<file path="src/rtl/mc_alu.sv">
// Multi-cycle execute-stage ALU: single-cycle logic/add/shift ops plus an iterative shift-add MUL.
// Define MC_ALU_MUL_EN to build the multiplier; without it code 101 completes in one cycle with zero.
module mc_alu #(
  parameter int WIDTH = 32
) (
  input  logic             clk_i,
  input  logic             rst_i,
  input  logic             start_i,
  input  logic [2:0]       ALUCtrl_i,
  input  logic [WIDTH-1:0] data1_i,
  input  logic [WIDTH-1:0] data2_i,
  output logic             busy_o,
  output logic             done_o,
  output logic [WIDTH-1:0] data_o,
  output logic             zero_o
);

  localparam int SHW = (WIDTH > 1) ? $clog2(WIDTH) : 1;
  localparam logic [2:0] OP_MUL = 3'b101;

  logic [SHW-1:0]   shamt;
  logic [WIDTH-1:0] alu_result;
  logic             accept;
  logic             complete;
  logic [WIDTH-1:0] result_next;

  assign shamt  = data2_i[SHW-1:0];
  assign accept = start_i && !busy_o;

  always_comb begin
    alu_result = '0;
    case (ALUCtrl_i)
      3'b000:  alu_result = data1_i & data2_i;
      3'b001:  alu_result = data1_i ^ data2_i;
      3'b010:  alu_result = data1_i << shamt;
      3'b011:  alu_result = data1_i + data2_i;
      3'b100:  alu_result = data1_i - data2_i;
      3'b110:  alu_result = data1_i + data2_i;
      3'b111:  alu_result = $signed(data1_i) >>> shamt;
      default: alu_result = '0;
    endcase
  end

`ifdef MC_ALU_MUL_EN
  localparam int CW = $clog2(WIDTH + 1);

  typedef enum logic {IDLE, MUL} state_t;

  state_t           state;
  state_t           state_next;
  logic [CW-1:0]    count;
  logic [WIDTH-1:0] mcand;
  logic [WIDTH-1:0] mplier;
  logic [WIDTH-1:0] acc;
  logic [WIDTH-1:0] acc_sum;
  logic             last_step;

  assign acc_sum   = acc + (mplier[0] ? mcand : '0);
  assign last_step = (state == MUL) && (count == CW'(1));

  always_ff @(posedge clk_i or negedge rst_i) begin
    if (!rst_i) state <= IDLE;
    else        state <= state_next;
  end

  always_comb begin
    state_next = state;
    case (state)
      IDLE:    if (accept && ALUCtrl_i == OP_MUL) state_next = MUL;
      MUL:     if (last_step) state_next = IDLE;
      default: state_next = IDLE;
    endcase
  end

  always_comb begin
    busy_o = (state == MUL);
  end

  // Shift-add engine: one multiplier bit consumed per MUL cycle.
  always_ff @(posedge clk_i or negedge rst_i) begin
    if (!rst_i) begin
      count  <= '0;
      mcand  <= '0;
      mplier <= '0;
      acc    <= '0;
    end else if (accept && ALUCtrl_i == OP_MUL) begin
      count  <= CW'(WIDTH);
      mcand  <= data1_i;
      mplier <= data2_i;
      acc    <= '0;
    end else if (state == MUL) begin
      acc    <= acc_sum;
      mcand  <= mcand << 1;
      mplier <= mplier >> 1;
      count  <= count - CW'(1);
    end
  end

  assign complete    = (accept && ALUCtrl_i != OP_MUL) || last_step;
  assign result_next = last_step ? acc_sum : alu_result;
`else
  always_comb begin
    busy_o = 1'b0;
  end

  assign complete    = accept;
  assign result_next = alu_result;
`endif

  always_ff @(posedge clk_i or negedge rst_i) begin
    if (!rst_i) begin
      done_o <= 1'b0;
      data_o <= '0;
      zero_o <= 1'b1;
    end else begin
      done_o <= complete;
      if (complete) begin
        data_o <= result_next;
        zero_o <= (result_next == '0);
      end
    end
  end

endmodule

</file>
<file path="config.mk">
export PLATFORM = asap7
export DESIGN_NAME = mc_alu
export DESIGN_NICKNAME = d
export VERILOG_FILES = /design/src/rtl/mc_alu.sv
export SDC_FILE = /design/constraint.sdc
export NUM_CORES = 1
export LEC_CHECK = 0
export ABC_CLOCK_PERIOD_IN_PS = 640
export BUFFER_PORTS_ARGS = -buffer_cell BUFx2_ASAP7_75t_R
export CORE_MARGIN = 1
export CORE_UTILIZATION = 55
export CORNER = TC
export CTS_CLUSTER_DIAMETER = 30
export CTS_CLUSTER_SIZE = 10
export DETAILED_ROUTE_END_ITERATION = 10
export GPL_TIMING_DRIVEN = 0
export PLACE_DENSITY = 0.76
export SYNTH_ARGS = -nofsm -noshare
export SYNTH_HDL_FRONTEND = slang
export SYNTH_SLANG_ARGS = --single-unit
export TNS_END_PERCENT = 50
</file>
<file path="constraint.sdc">
# times in ps, capacitances in fF
create_clock -name clk_i -period 640 [get_ports clk_i]
set_clock_uncertainty 15 [all_clocks]
set_input_delay 32 -clock clk_i [delete_from_list [all_inputs] [get_ports clk_i]]
set_output_delay 32 -clock clk_i [all_outputs]
set_load 1 [all_outputs]
</file>
# After elaboration in Yosys (flattened, before gate mapping)
# Index checks and enable logic that the tools add are counted.
word_totals:
  input_bits: 70
  ff_bits: 34
classes:
  add_sub_neg: 2
  shifts: 2
  n_eq_ne: 6
  mux: 1
  n_bitwise: 2
  reduce_logical: 3
ops:
  columns: ["cell", "count"]
  rows:
  - ["$pmux W32 S6", 1]
  - ["$add A32 B32 Y32", 1]
  - ["$and A32 B32 Y32", 1]
  - ["$logic_not A32 Y1", 1]
  - ["$shl A32 B5 Y32", 1]
  - ["$sshr A32 B5 Y32", 1]
  - ["$sub A32 B32 Y32", 1]
  - ["$xor A32 B32 Y32", 1]
  - ["$eq A3 B3 Y1 const B", 3]
  - ["$eq A3 B2 Y1 const B", 2]
  - ["$eq A3 B1 Y1 const B", 1]
  - ["$logic_not A3 Y1", 1]
  - ["$reduce_or A2 Y1", 1]

# Longest topological paths before layout
# Gate-level depths: netlist (run 1).
logic_depth:
  depth_word: 4
  ltp_mapped: 17
  ltp_nobuf: 16

# Worst setup path before layout (run 1)
# Ideal clock, no wire load.
synth_timing:
  path_kind: "in2reg"
  startpoint: "input port ALUCtrl_i[2]"
  endpoint: "register zero_o"
  n_path_buf: 1
  t_arrival_ps: 560.8
  required_ps: 605.8
  stages: 17
  slack_ps: 44.9
  path_cell_list: "INVx1 -> BUFx2 -> OA31x2 -> XNOR2x2 -> INVx1 -> FAx1 -> OR2x2 -> AO221x1 -> AO211x2 -> AO211x2 -> OR3x1 -> AND5x2 -> AND4x1 -> AND5x1 -> AND5x1 -> AND5x1 -> AO22x2"
synth_between:
  elab_chain_len: 4
  elab_cells_between_ends: 10
synth_lines:
  columns: ["element", "line", "source"]
  rows:
  - ["start, declared", "9", "input logic [2:0] ALUCtrl_i,"]
  - ["$eq A3 B3 Y1 / $eq A3 B2 Y1 (equally long branches)", "32", "case (ALUCtrl_i)"]
  - ["$reduce_or A2 Y1 (no line)", null, null]
  - ["$pmux W32 S6 *", "32", null]
  - ["$logic_not A32 Y1 *", "119", "zero_o <= (result_next == '0);"]
  - ["end signal, assigned", "119", null]
  - ["end, declared", "15", "output logic zero_o"]
# Every way passes the cells marked *; elsewhere a longest branch is shown, timed or not.
# A chain may end at the register's enable or synchronous reset.

# Worst setup path in the final report (run 1)
# Same ends and word-level chain as after synthesis.

==> results.toml, run 1 <==
[detailed_routing]
wl_per_cell_um = 3.318
first_pass_iters = 7
initialDrtViolationCount = 541
drc_errors = 0
vias_per_cell = 9.648
drtAntennaViolNets = 0
routed_wirelength_um = 6102
vias = 17742

[worst_setup_path]
worstPathCellList = "BUFx2, INVx1, BUFx2, OA31x2, XNOR2x2, INVx1, FAx1, OR2x2, AO221x1, AO211x2, AO211x2, AO21x1, AO211x2, OA211x2, AND5x2, AND5x1, AND5x1, AO22x2"
setup.worst_path.start = "ALUCtrl_i[2]"
slowest_stage = "AO211x2"
end_kind = "flip-flop"
reg2reg_from = "data_o[7]"
arrival_ps = 650
critPathMostFrequentCell = "AO211x2"
crit_buf_inv = 4
cp_top_family = "compound AO/OA/AOI/OAI gates"
cp-start-kind = "input port"
slowest_delay_ps = 48
required_ps = 660
critPathKind = "input port to flip-flop"
cp_max_fo = 10

[run]
cap_violations = 0

[run_status]
status = "complete, no violations"

[place]
hpwl_um = 4968
port_buffers = 69
postPlaceCellArea_um2 = 184.2
dp_slack_ps = -35.54
dp.cells = 1827
place_congestion = 0.7544

[floorplanning]
rows = 65
core_um2 = 310.8
die_h_um = 19.79
die_x_um = 19.79
io_pins = 105
start_util_pct = 55.97
die_area_um2 = 391.4

[clock_tree]
cts_buffers = 5
cts.clk_slew.worst_paths_ps = 21
clk_latency_ps = 54
cts_setup_buffers = 0
clockBufferDepth = 2
cts.sinks = 34
htreeDepth = 2
cts_tree = "done"
cts-root-buf = "BUFx4"

[power]
p_leak_nw = 141.4
p_per_area_mw_per_mm2 = 2784
ir_drop_mv = 0.8386
totalPowerFinal_mw = 0.5165

[timing]
hold_viol_final = 0
rsz0062_at_grt = "false"
fin_ws_ps = 10.67
period_needed_ps = 629.3
worst_slew_pin_slew_ps = 131.1
slew_headroom_pct = 59.04
setup_viol = 0
fmax_mhz = 1589
fin_crit_sh_pct = 98.33
maxSlewViolCount = 0

[global_route]
grt-ovfl-total = 0
track_usage_pct = 18.11
grt_pass1_vias = 14773
grt_max_degree = 31
grt_pass1_wl_um = 8718

[synthesis]
synth_area_um2 = 174.0
postSynthAreaPerCell_um2 = 0.1091
async_flop_share_pct = 100.0
ys_ff_latch = 34
yosysSeqAreaShare_pct = 7.408
yosys_most_used_dff = "DFFASRHQNx1"
synthDistinctLibCells = 48
netlist_instances = 1595
ys_warn_count = 1

[worst_hold_path]
worstHoldPathType = "input port to flip-flop"
hold_start = "start_i"

[cells_and_area]
diodes = 0
fin_util_pct = 59.69
instances_no_fill = 1839
mostFrequentLayoutCell = "BUFx2"
mostFrequentLayoutCells = "207 x BUFx2, 143 x NAND2x1, 142 x OA21x2"
area_growth_pct = 6.637
layout.nets = 1780
layout-drive-gt1-share_pct = 48.16
final_area_um2 = 185.5
tightest hold or removal path, stage by stage:
cell	delay, ps
BUFx2	15
BUFx2	21
BUFx2	20
final cells by class:
type	count	area, um^2
fillers	1792	125.3
flip-flops and latches	34	12.89
repair buffers	74	5.395
multi-input cells	1302	144.8
clock buffers	7	0.9185
inverters	107	4.680
well taps	130	3.791
tie cells	35	1.531
plain buffers	150	11.53
logic make-up after synthesis:
| family | Yosys count | synth area share [%] |
|---|---|---|
| compound gates | 646 | 44.53 |
| flops | 34 | 7.408 |
| fa+ha+maj | 15 | 1.173 |
| buf+inv | 257 | 9.319 |
| xor+xnor | 81 | 7.509 |
| other cells | 2 | 0.05028 |
| simple gates | 560 | 30.01 |
power breakdown:
part           switching (mW)  internal (mW)  total, mW
combinational           0.215          0.182      0.398
clock                  0.0197         0.0272     0.0469
sequential            0.00518         0.0666     0.0718
routing by layer:
metal / global-route usage [%] / up-vias / routed length [um]
M7: 0.1305 / - / 9
M6: 0 / 8 / 10
M5: 5.853 / 16 / 335
M4: 6.428 / 286 / 1144
M3: 36.03 / 2138 / 2806
M2: 39.78 / 9231 / 1795
M1: - / 6063 / -
final timing paths:
path | endpoint | slack [ps] | cells past startpoint
min reg2reg | data_o[21] | 43 | 1
max | zero_o | 11 | 18
max reg2reg | data_o[7] | 499 | 2
min | done_o | 3 | 3
min in group asynchronous | data_o[28] | 11 | 3
max in group asynchronous | data_o[4] | 525 | 4
Yosys cell counts, drive strengths merged (15+ instances only):
| master | instances | area share [%] |
|---|---|---|
| AND2 | 107 | 5.4 |
| AND3 | 50 | 2.5 |
| AND4 | 22 | 1.3 |
| AO21 | 141 | 7.1 |
| AO221 | 23 | 1.9 |
| AOI21 | 46 | 3.1 |
| AOI211 | 19 | 1.9 |
| BUF | 150 | 6.6 |
| DFFASRHQN | 34 | 7.4 |
| INV | 107 | 2.7 |
| NAND2 | 143 | 7.2 |
| NOR2 | 54 | 2.7 |
| OA21 | 142 | 8.3 |
| OA211 | 124 | 8.3 |
| OA222 | 19 | 1.9 |
| OA31 | 20 | 2.5 |
| OAI21 | 35 | 2.3 |
| OR2 | 45 | 2.3 |
| OR3 | 64 | 3.2 |
| OR4 | 38 | 2.2 |
| XNOR2 | 66 | 6.1 |
| XOR2 | 15 | 1.4 |
flip-flops by register name, summed over array words and instances (netlist names):
signal and cells:
data_o 32, done_o 1, zero_o 1
stage by stage:
stage                     setup TNS [ps]  hold slack, ps
after detailed placement          -35.54           28.54
after floorplan                        0          -9.668
after CTS                              0           2.665
after global placement            -31.10           27.49
final                                  0           2.781
after global routing                   0          0.7139
timing repair:
item / in CTS / in global routing
hold endpoints to repair: 34 / 0
endpoints found under the setup margin: 0 / 0
hold buffers: 5 / 0
gates resized for setup: 0 / 0
(Power assumes the default switching activity.)
==> run 2, diff against run 1 <==
--- a/config.mk
+++ b/config.mk
@@ -7,14 +7,16 @@
 export LEC_CHECK = 0
 export ABC_CLOCK_PERIOD_IN_PS = 640
 export BUFFER_PORTS_ARGS = -buffer_cell BUFx2_ASAP7_75t_R
+export CELL_PAD_IN_SITES_DETAIL_PLACEMENT = 1
+export CELL_PAD_IN_SITES_GLOBAL_PLACEMENT = 1
 export CORE_MARGIN = 1
-export CORE_UTILIZATION = 55
+export CORE_UTILIZATION = 48
 export CORNER = TC
 export CTS_CLUSTER_DIAMETER = 30
 export CTS_CLUSTER_SIZE = 10
 export DETAILED_ROUTE_END_ITERATION = 10
 export GPL_TIMING_DRIVEN = 0
-export PLACE_DENSITY = 0.76
+export PLACE_DENSITY_LB_ADDON = 0.1
 export SYNTH_ARGS = -nofsm -noshare
 export SYNTH_HDL_FRONTEND = slang
 export SYNTH_SLANG_ARGS = --single-unit
==> run 2 against run 1 <==
  * Sequential power barely moved
  * Core utilization fell by 7.9 points
  * Largest power group unchanged
  * Critical path type unchanged
  * Combinational power rose by 2%
  * Global-route usage rose by 0.12 points
  * Clock power fell by 4.5%
  * Fmax fell by 0.19%
  * Power rose by 0.95%
  * Critical path depth did not move
==> results.toml, run 2 (synthesis results as in run 1) <==
[detailed_routing]
vias = 17725
routed-wl-m4_um = 963
routed_wirelength_um = 6913
wl_m2_um = 2345
drc_errors = 0
initialDrtViolationCount = 461
wl_m3_um = 3387
vias_per_cell = 9.576
drtAntennaViolNets = 0
first_pass_iters = 5
wl_per_cell_um = 3.735

[worst_setup_path]
reg2reg_to = "data_o[5]"
critPathMostFrequentCell = "AO211x2"
reg2reg_from = "data_o[5]"
required_ps = 664
r2r.worst_path.cells = 2
critPathKind = "input port to flip-flop"
slowest_delay_ps = 49
r2r_slack_ps = 502
slowest_stage = "AO211x2"
cp_max_fo = 10
cp-start-kind = "input port"
crit_cells = 18
cp_top_family = "compound AO/OA/AOI/OAI gates"
end_kind = "flip-flop"
arrival_ps = 655
crit_buf_inv = 4
worstPathCellList = "BUFx2, INVx1, BUFx3, OA31x2, XNOR2x2, INVx1, FAx1, OR2x2, AO221x1, AO211x2, AO211x2, AO21x1, AO211x2, OA211x2, AND5x2, AND5x1, AND5x1, AO22x2"

[cells_and_area]
fillers = 2810
fin_util_pct = 51.74
largest-register = "data_o"
reg_top3 = "data_o x32, done_o x1, zero_o x1"
layout-drive-gt1-share_pct = 48.22
mostFrequentLayoutCells = "207 x BUFx2, 143 x NAND2x1, 142 x OA21x2"
final_area_um2 = 185.9
layout.nets = 1781
area_growth_pct = 6.838
largest_reg_flops = 32
diodes = 0
mostFrequentLayoutCell = "BUFx2"

[power]
p_per_area_mw_per_mm2 = 2805
p_sw_mw = 0.2509
totalPowerFinal_mw = 0.5214
comb_power_share_pct = 77.7
ir_drop_mv = 0.7930
p_leak_nw = 141.4
internal_power_mw = 0.2704
pwr-share-seq_pct = 13.7
clockPowerShare_pct = 8.6
p_sw_share_pct = 48.12

[timing]
fmax_mhz = 1586
slew_headroom_pct = 64.95
worst_slew_pin_slew_ps = 112.2
tns_ps = 0
setup_viol = 0
maxSlewViolCount = 0
fin_ws_ps = 9.485
rsz0062_at_grt = "false"
period_needed_ps = 630.5
hold_viol_final = 0
fin_crit_sh_pct = 98.52

[global_route]
track_usage_pct = 18.23
grt_max_degree = 26
grt_pass1_vias = 15266
grt_pass1_wl_um = 9625
grt-ovfl-total = 0

[place]
hpwl_um = 5682
place_congestion = 0.6983
port_buffers = 69
dp_slack_ps = -55.06
postPlaceCellArea_um2 = 184.5

[clock_tree]
clk_latency_ps = 56
htreeDepth = 2
cts_buffers = 5
clockBufferDepth = 2
cts.sinks = 34
cts.clk_slew.worst_paths_ps = 24
cts_setup_buffers = 0
cts_tree = "done"
cts-root-buf = "BUFx4"

[worst_hold_path]
worstHoldPathType = "input port to asynchronous set/reset pin"

[floorplanning]
core_um2 = 359.3
die_h_um = 21.04
die_area_um2 = 442.6
start_util_pct = 48.43
io_pins = 105
die_x_um = 21.04
rows = 70

[run]
cap_violations = 0

[run_status]
status = "complete, no violations"
[run 2: changes by cell type in the layout (fill, tap and decap cells not counted), sizes merged]
cell,previous run,this run
INV,107,109
[run 2: final cells by class]
cell class | count | area (um^2) | share of cell area, %
buffer | 150 | 11.55 | 6.212
clock buffer | 6 | 0.6853 | 0.3687
clock inverter | 2 | 0.2041 | 0.1098
inverter | 107 | 4.680 | 2.518
multi-input combinational | 1302 | 144.8 | 77.90
sequential | 34 | 12.89 | 6.934
tap | 140 | 4.082 | 2.196
tie | 35 | 1.531 | 0.8236
timing repair buffer | 75 | 5.468 | 2.941
[run 2: repair_timing]
action | CTS | global route
hold buffers | 6 | 0
resized for setup | 0 | 1
endpoints found under the setup margin | 0 | 1
endpoints found under the hold margin | 35 | 0
[run 2: how the worst max path moves through the flow]
stage,to,startpoint,slack [ps]
floorplan,zero_o,ALUCtrl_i[2],45
detailed placement,zero_o,ALUCtrl_i[2],-55
finish,zero_o,ALUCtrl_i[2],9
global route,zero_o,ALUCtrl_i[2],2
global placement,zero_o,ALUCtrl_i[2],-48
CTS,zero_o,ALUCtrl_i[2],4
[run 2: power by group through the flow]
stage | registers (mW) | logic, mW | clock network (mW)
2_1_floorplan | 0.0725 | 0.318 | 0
3_3_place_gp | 0.0731 | 0.392 | 0
3_5_place_dp | 0.0733 | 0.396 | 0
4_1_cts | 0.0717 | 0.397 | 0.0448
5_1_grt | 0.0722 | 0.414 | 0.0466
6_report | 0.0715 | 0.405 | 0.0448
[run 2: worst register-to-register path, stage delays in order (launching register included)]
cell and delay, ps:
DFFASRHQNx1 66, NAND2x1 19, OA21x2 24
[run 2: layer usage]
layer | global-route usage (%) | up-vias | part of all wire (%)
M7 | 0 | - | 0
M6 | 0 | 0 | 0.12
M5 | 3.193 | 4 | 3.0
M4 | 5.098 | 187 | 14
M3 | 38.77 | 1612 | 49
M2 | 40.82 | 9855 | 34
M1 | - | 6067 | -
[run 2: stage by stage]
stage          cells  hold slack [ps]
2_1_floorplan   1628           -9.668
3_3_place_gp    1837            27.57
6_report        1851            3.568
4_1_cts         1851            5.099
3_5_place_dp    1837            27.75
5_1_grt         1851            6.959
==> run 3, diff against run 2 <==
--- a/config.mk
+++ b/config.mk
@@ -17,6 +17,7 @@
 export DETAILED_ROUTE_END_ITERATION = 10
 export GPL_TIMING_DRIVEN = 0
 export PLACE_DENSITY_LB_ADDON = 0.1
+export REMOVE_ABC_BUFFERS = 1
 export SYNTH_ARGS = -nofsm -noshare
 export SYNTH_HDL_FRONTEND = slang
 export SYNTH_SLANG_ARGS = --single-unit
==> run 3 against run 2 <==
  * Core utilization shrank 1.4 points
  * Global-route usage down 2.3 points
  * Critical path type unchanged
  * Setup slack better by 1.7 ps
  * Critical endpoint unchanged
  * Routed wire length down 14%
  * Sequential power about the same
  * First-iteration DRC count fell by 17%
  * Fmax grew 0.27%
  * Final cell count fell by 5.2%
  * Register-to-register slack lost 6 ps
  * Largest power group unchanged
  * Non-clock buffer count shrank 98
  * Clock-buffer cell count fell by 1
  * Sequential share of layout area grew 0.19 points
==> results.toml, run 3 (synthesis results as in run 1) <==
[run_status]
status = "complete, no violations"

[worst_setup_path]
r2r.worst_path.cells = 2
cp_max_fo = 68
required_ps = 665
cp-start-kind = "input port"
critPathKind = "input port to flip-flop"
r2r_slack_ps = 496
reg2reg_to = "data_o[7]"
worstPathCellList = "BUFx4, OR4x2, BUFx6f, OR2x2, OA211x2, OR4x1, AND2x2, NAND2x1, AO31x2, AO211x2, OA211x2, AND5x2, AND5x1, AND5x1, AO22x2"
slowest_delay_ps = 80
end_kind = "flip-flop"
reg2reg_from = "data_o[7]"
arrival_ps = 654
slowest_stage = "OR4x2"

[worst_hold_path]
worstHoldPathType = "input port to asynchronous set/reset pin"

[power]
p_per_area_mw_per_mm2 = 2779
ir_drop_mv = 0.9944
totalPowerFinal_mw = 0.5025
p_leak_nw = 137.6

[clock_tree]
cts_tree = "done"
cts.clk_slew.worst_paths_ps = 24
clk_latency_ps = 58
clockBufferDepth = 2
cts.sinks = 34
htreeDepth = 2
cts_buffers = 5
cts-root-buf = "BUFx4"

[cells_and_area]
reg_top3 = "data_o x32, done_o x1, zero_o x1"
area_growth_pct = 3.956
final_area_um2 = 180.9
layout.nets = 1685
diodes = 0
fin_util_pct = 50.35
largest_reg_flops = 32
mostFrequentLayoutCell = "NAND2x1"
layout-drive-gt1-share_pct = 45.94
mostFrequentLayoutCells = "143 x NAND2x1, 142 x OA21x2, 141 x AO21x1"
largest-register = "data_o"
instances_no_fill = 1755

[detailed_routing]
first_pass_iters = 4
vias_per_cell = 9.314
wl_per_cell_um = 3.391
wl_m3_um = 2938
vias = 16346
routed-wl-m4_um = 698
routed_wirelength_um = 5951
wl_m2_um = 2170
initialDrtViolationCount = 383
drc_errors = 0
drtAntennaViolNets = 0

[global_route]
track_usage_pct = 15.90
grt_max_degree = 76
grt-ovfl-total = 0
grt_pass1_vias = 14362
grt_pass1_wl_um = 8599

[floorplanning]
die_x_um = 21.04
rows = 70
start_util_pct = 48.43
die_h_um = 21.04
io_pins = 105
core_um2 = 359.3
die_area_um2 = 442.6

[timing]
setup_viol = 0
period_needed_ps = 628.8
worst_slew_pin_slew_ps = 265.1
tns_ps = 0
rsz0062_at_grt = "false"
maxSlewViolCount = 0
slew_headroom_pct = 17.16
hold_slack_ps = 7.814
fin_ws_ps = 11.19
fin_crit_sh_pct = 98.25
hold_viol_final = 0
fmax_mhz = 1590

[place]
place_congestion = 0.6356
dp.cells = 1729
postPlaceCellArea_um2 = 177.7
hpwl_um = 4601
port_buffers = 103
dp_slack_ps = -198.2

[run]
cap_violations = 0
-- run 3: cell count changes in the layout (fill, tap and decap cells not counted), moves of 3 or more --
cell,previous run,this run
BUFx6f,6,2
BUFx16f,0,5
BUFx10,0,3
INVx1,107,100
INVx3,0,6
OR4x2,0,3
BUFx2,207,100
-- run 3: worst max-delay path: cells and delay by family --
family          cells  cell delay [ps]
compound gates      5              159
simple gates        8              359
buf+inv             2               87
-- run 3: worst max-delay path by stage --
| stage | from | endpoint | slack, ps |
|---|---|---|---|
| after floorplan | data2_i[1] | zero_o | -26 |
| after detailed placement | data2_i[4] | zero_o | -198 |
| after global routing | data2_i[3] | zero_o | 2 |
| final | data2_i[3] | zero_o | 11 |
| after global placement | data2_i[1] | zero_o | -307 |
| after CTS | data2_i[2] | zero_o | 0.3 |
-- run 3: power breakdown --
part           internal [mW]  total [mW]  switching [mW]
Combinational          0.180       0.389           0.209
Clock                 0.0164      0.0422          0.0258
Sequential            0.0665      0.0715         0.00502
-- run 3: routing by layer --
layer  track usage, %  share of wire [%]
M6                  0                  0
M4              3.814                 12
M3              33.25                 49
M5              2.636                2.4
M2              36.99                 36
M7                  0                  0
-- run 3: cell type report --
class,instances,area [um^2]
Clock inverter,3,0.2479
Inverter,107,4.957
Tap cell,140,4.082
Tie cell,35,1.531
Multi-Input combinational cell,1304,145.3
Clock buffer,5,0.5103
Sequential cell,34,12.89
Timing Repair Buffer,127,11.37
Fill cell,2720,178.4
-- run 3: repair_timing --
| item | CTS | global route |
|---|---|---|
| gates resized for setup | 22 | 17 |
| endpoints found under the setup margin | 13 | 1 |
| pin swaps | 3 | 0 |
| setup buffers | 11 | 0 |
| gates cloned | 4 | 0 |
| hold buffers | 4 | 0 |
| hold endpoints to repair | 33 | 0 |
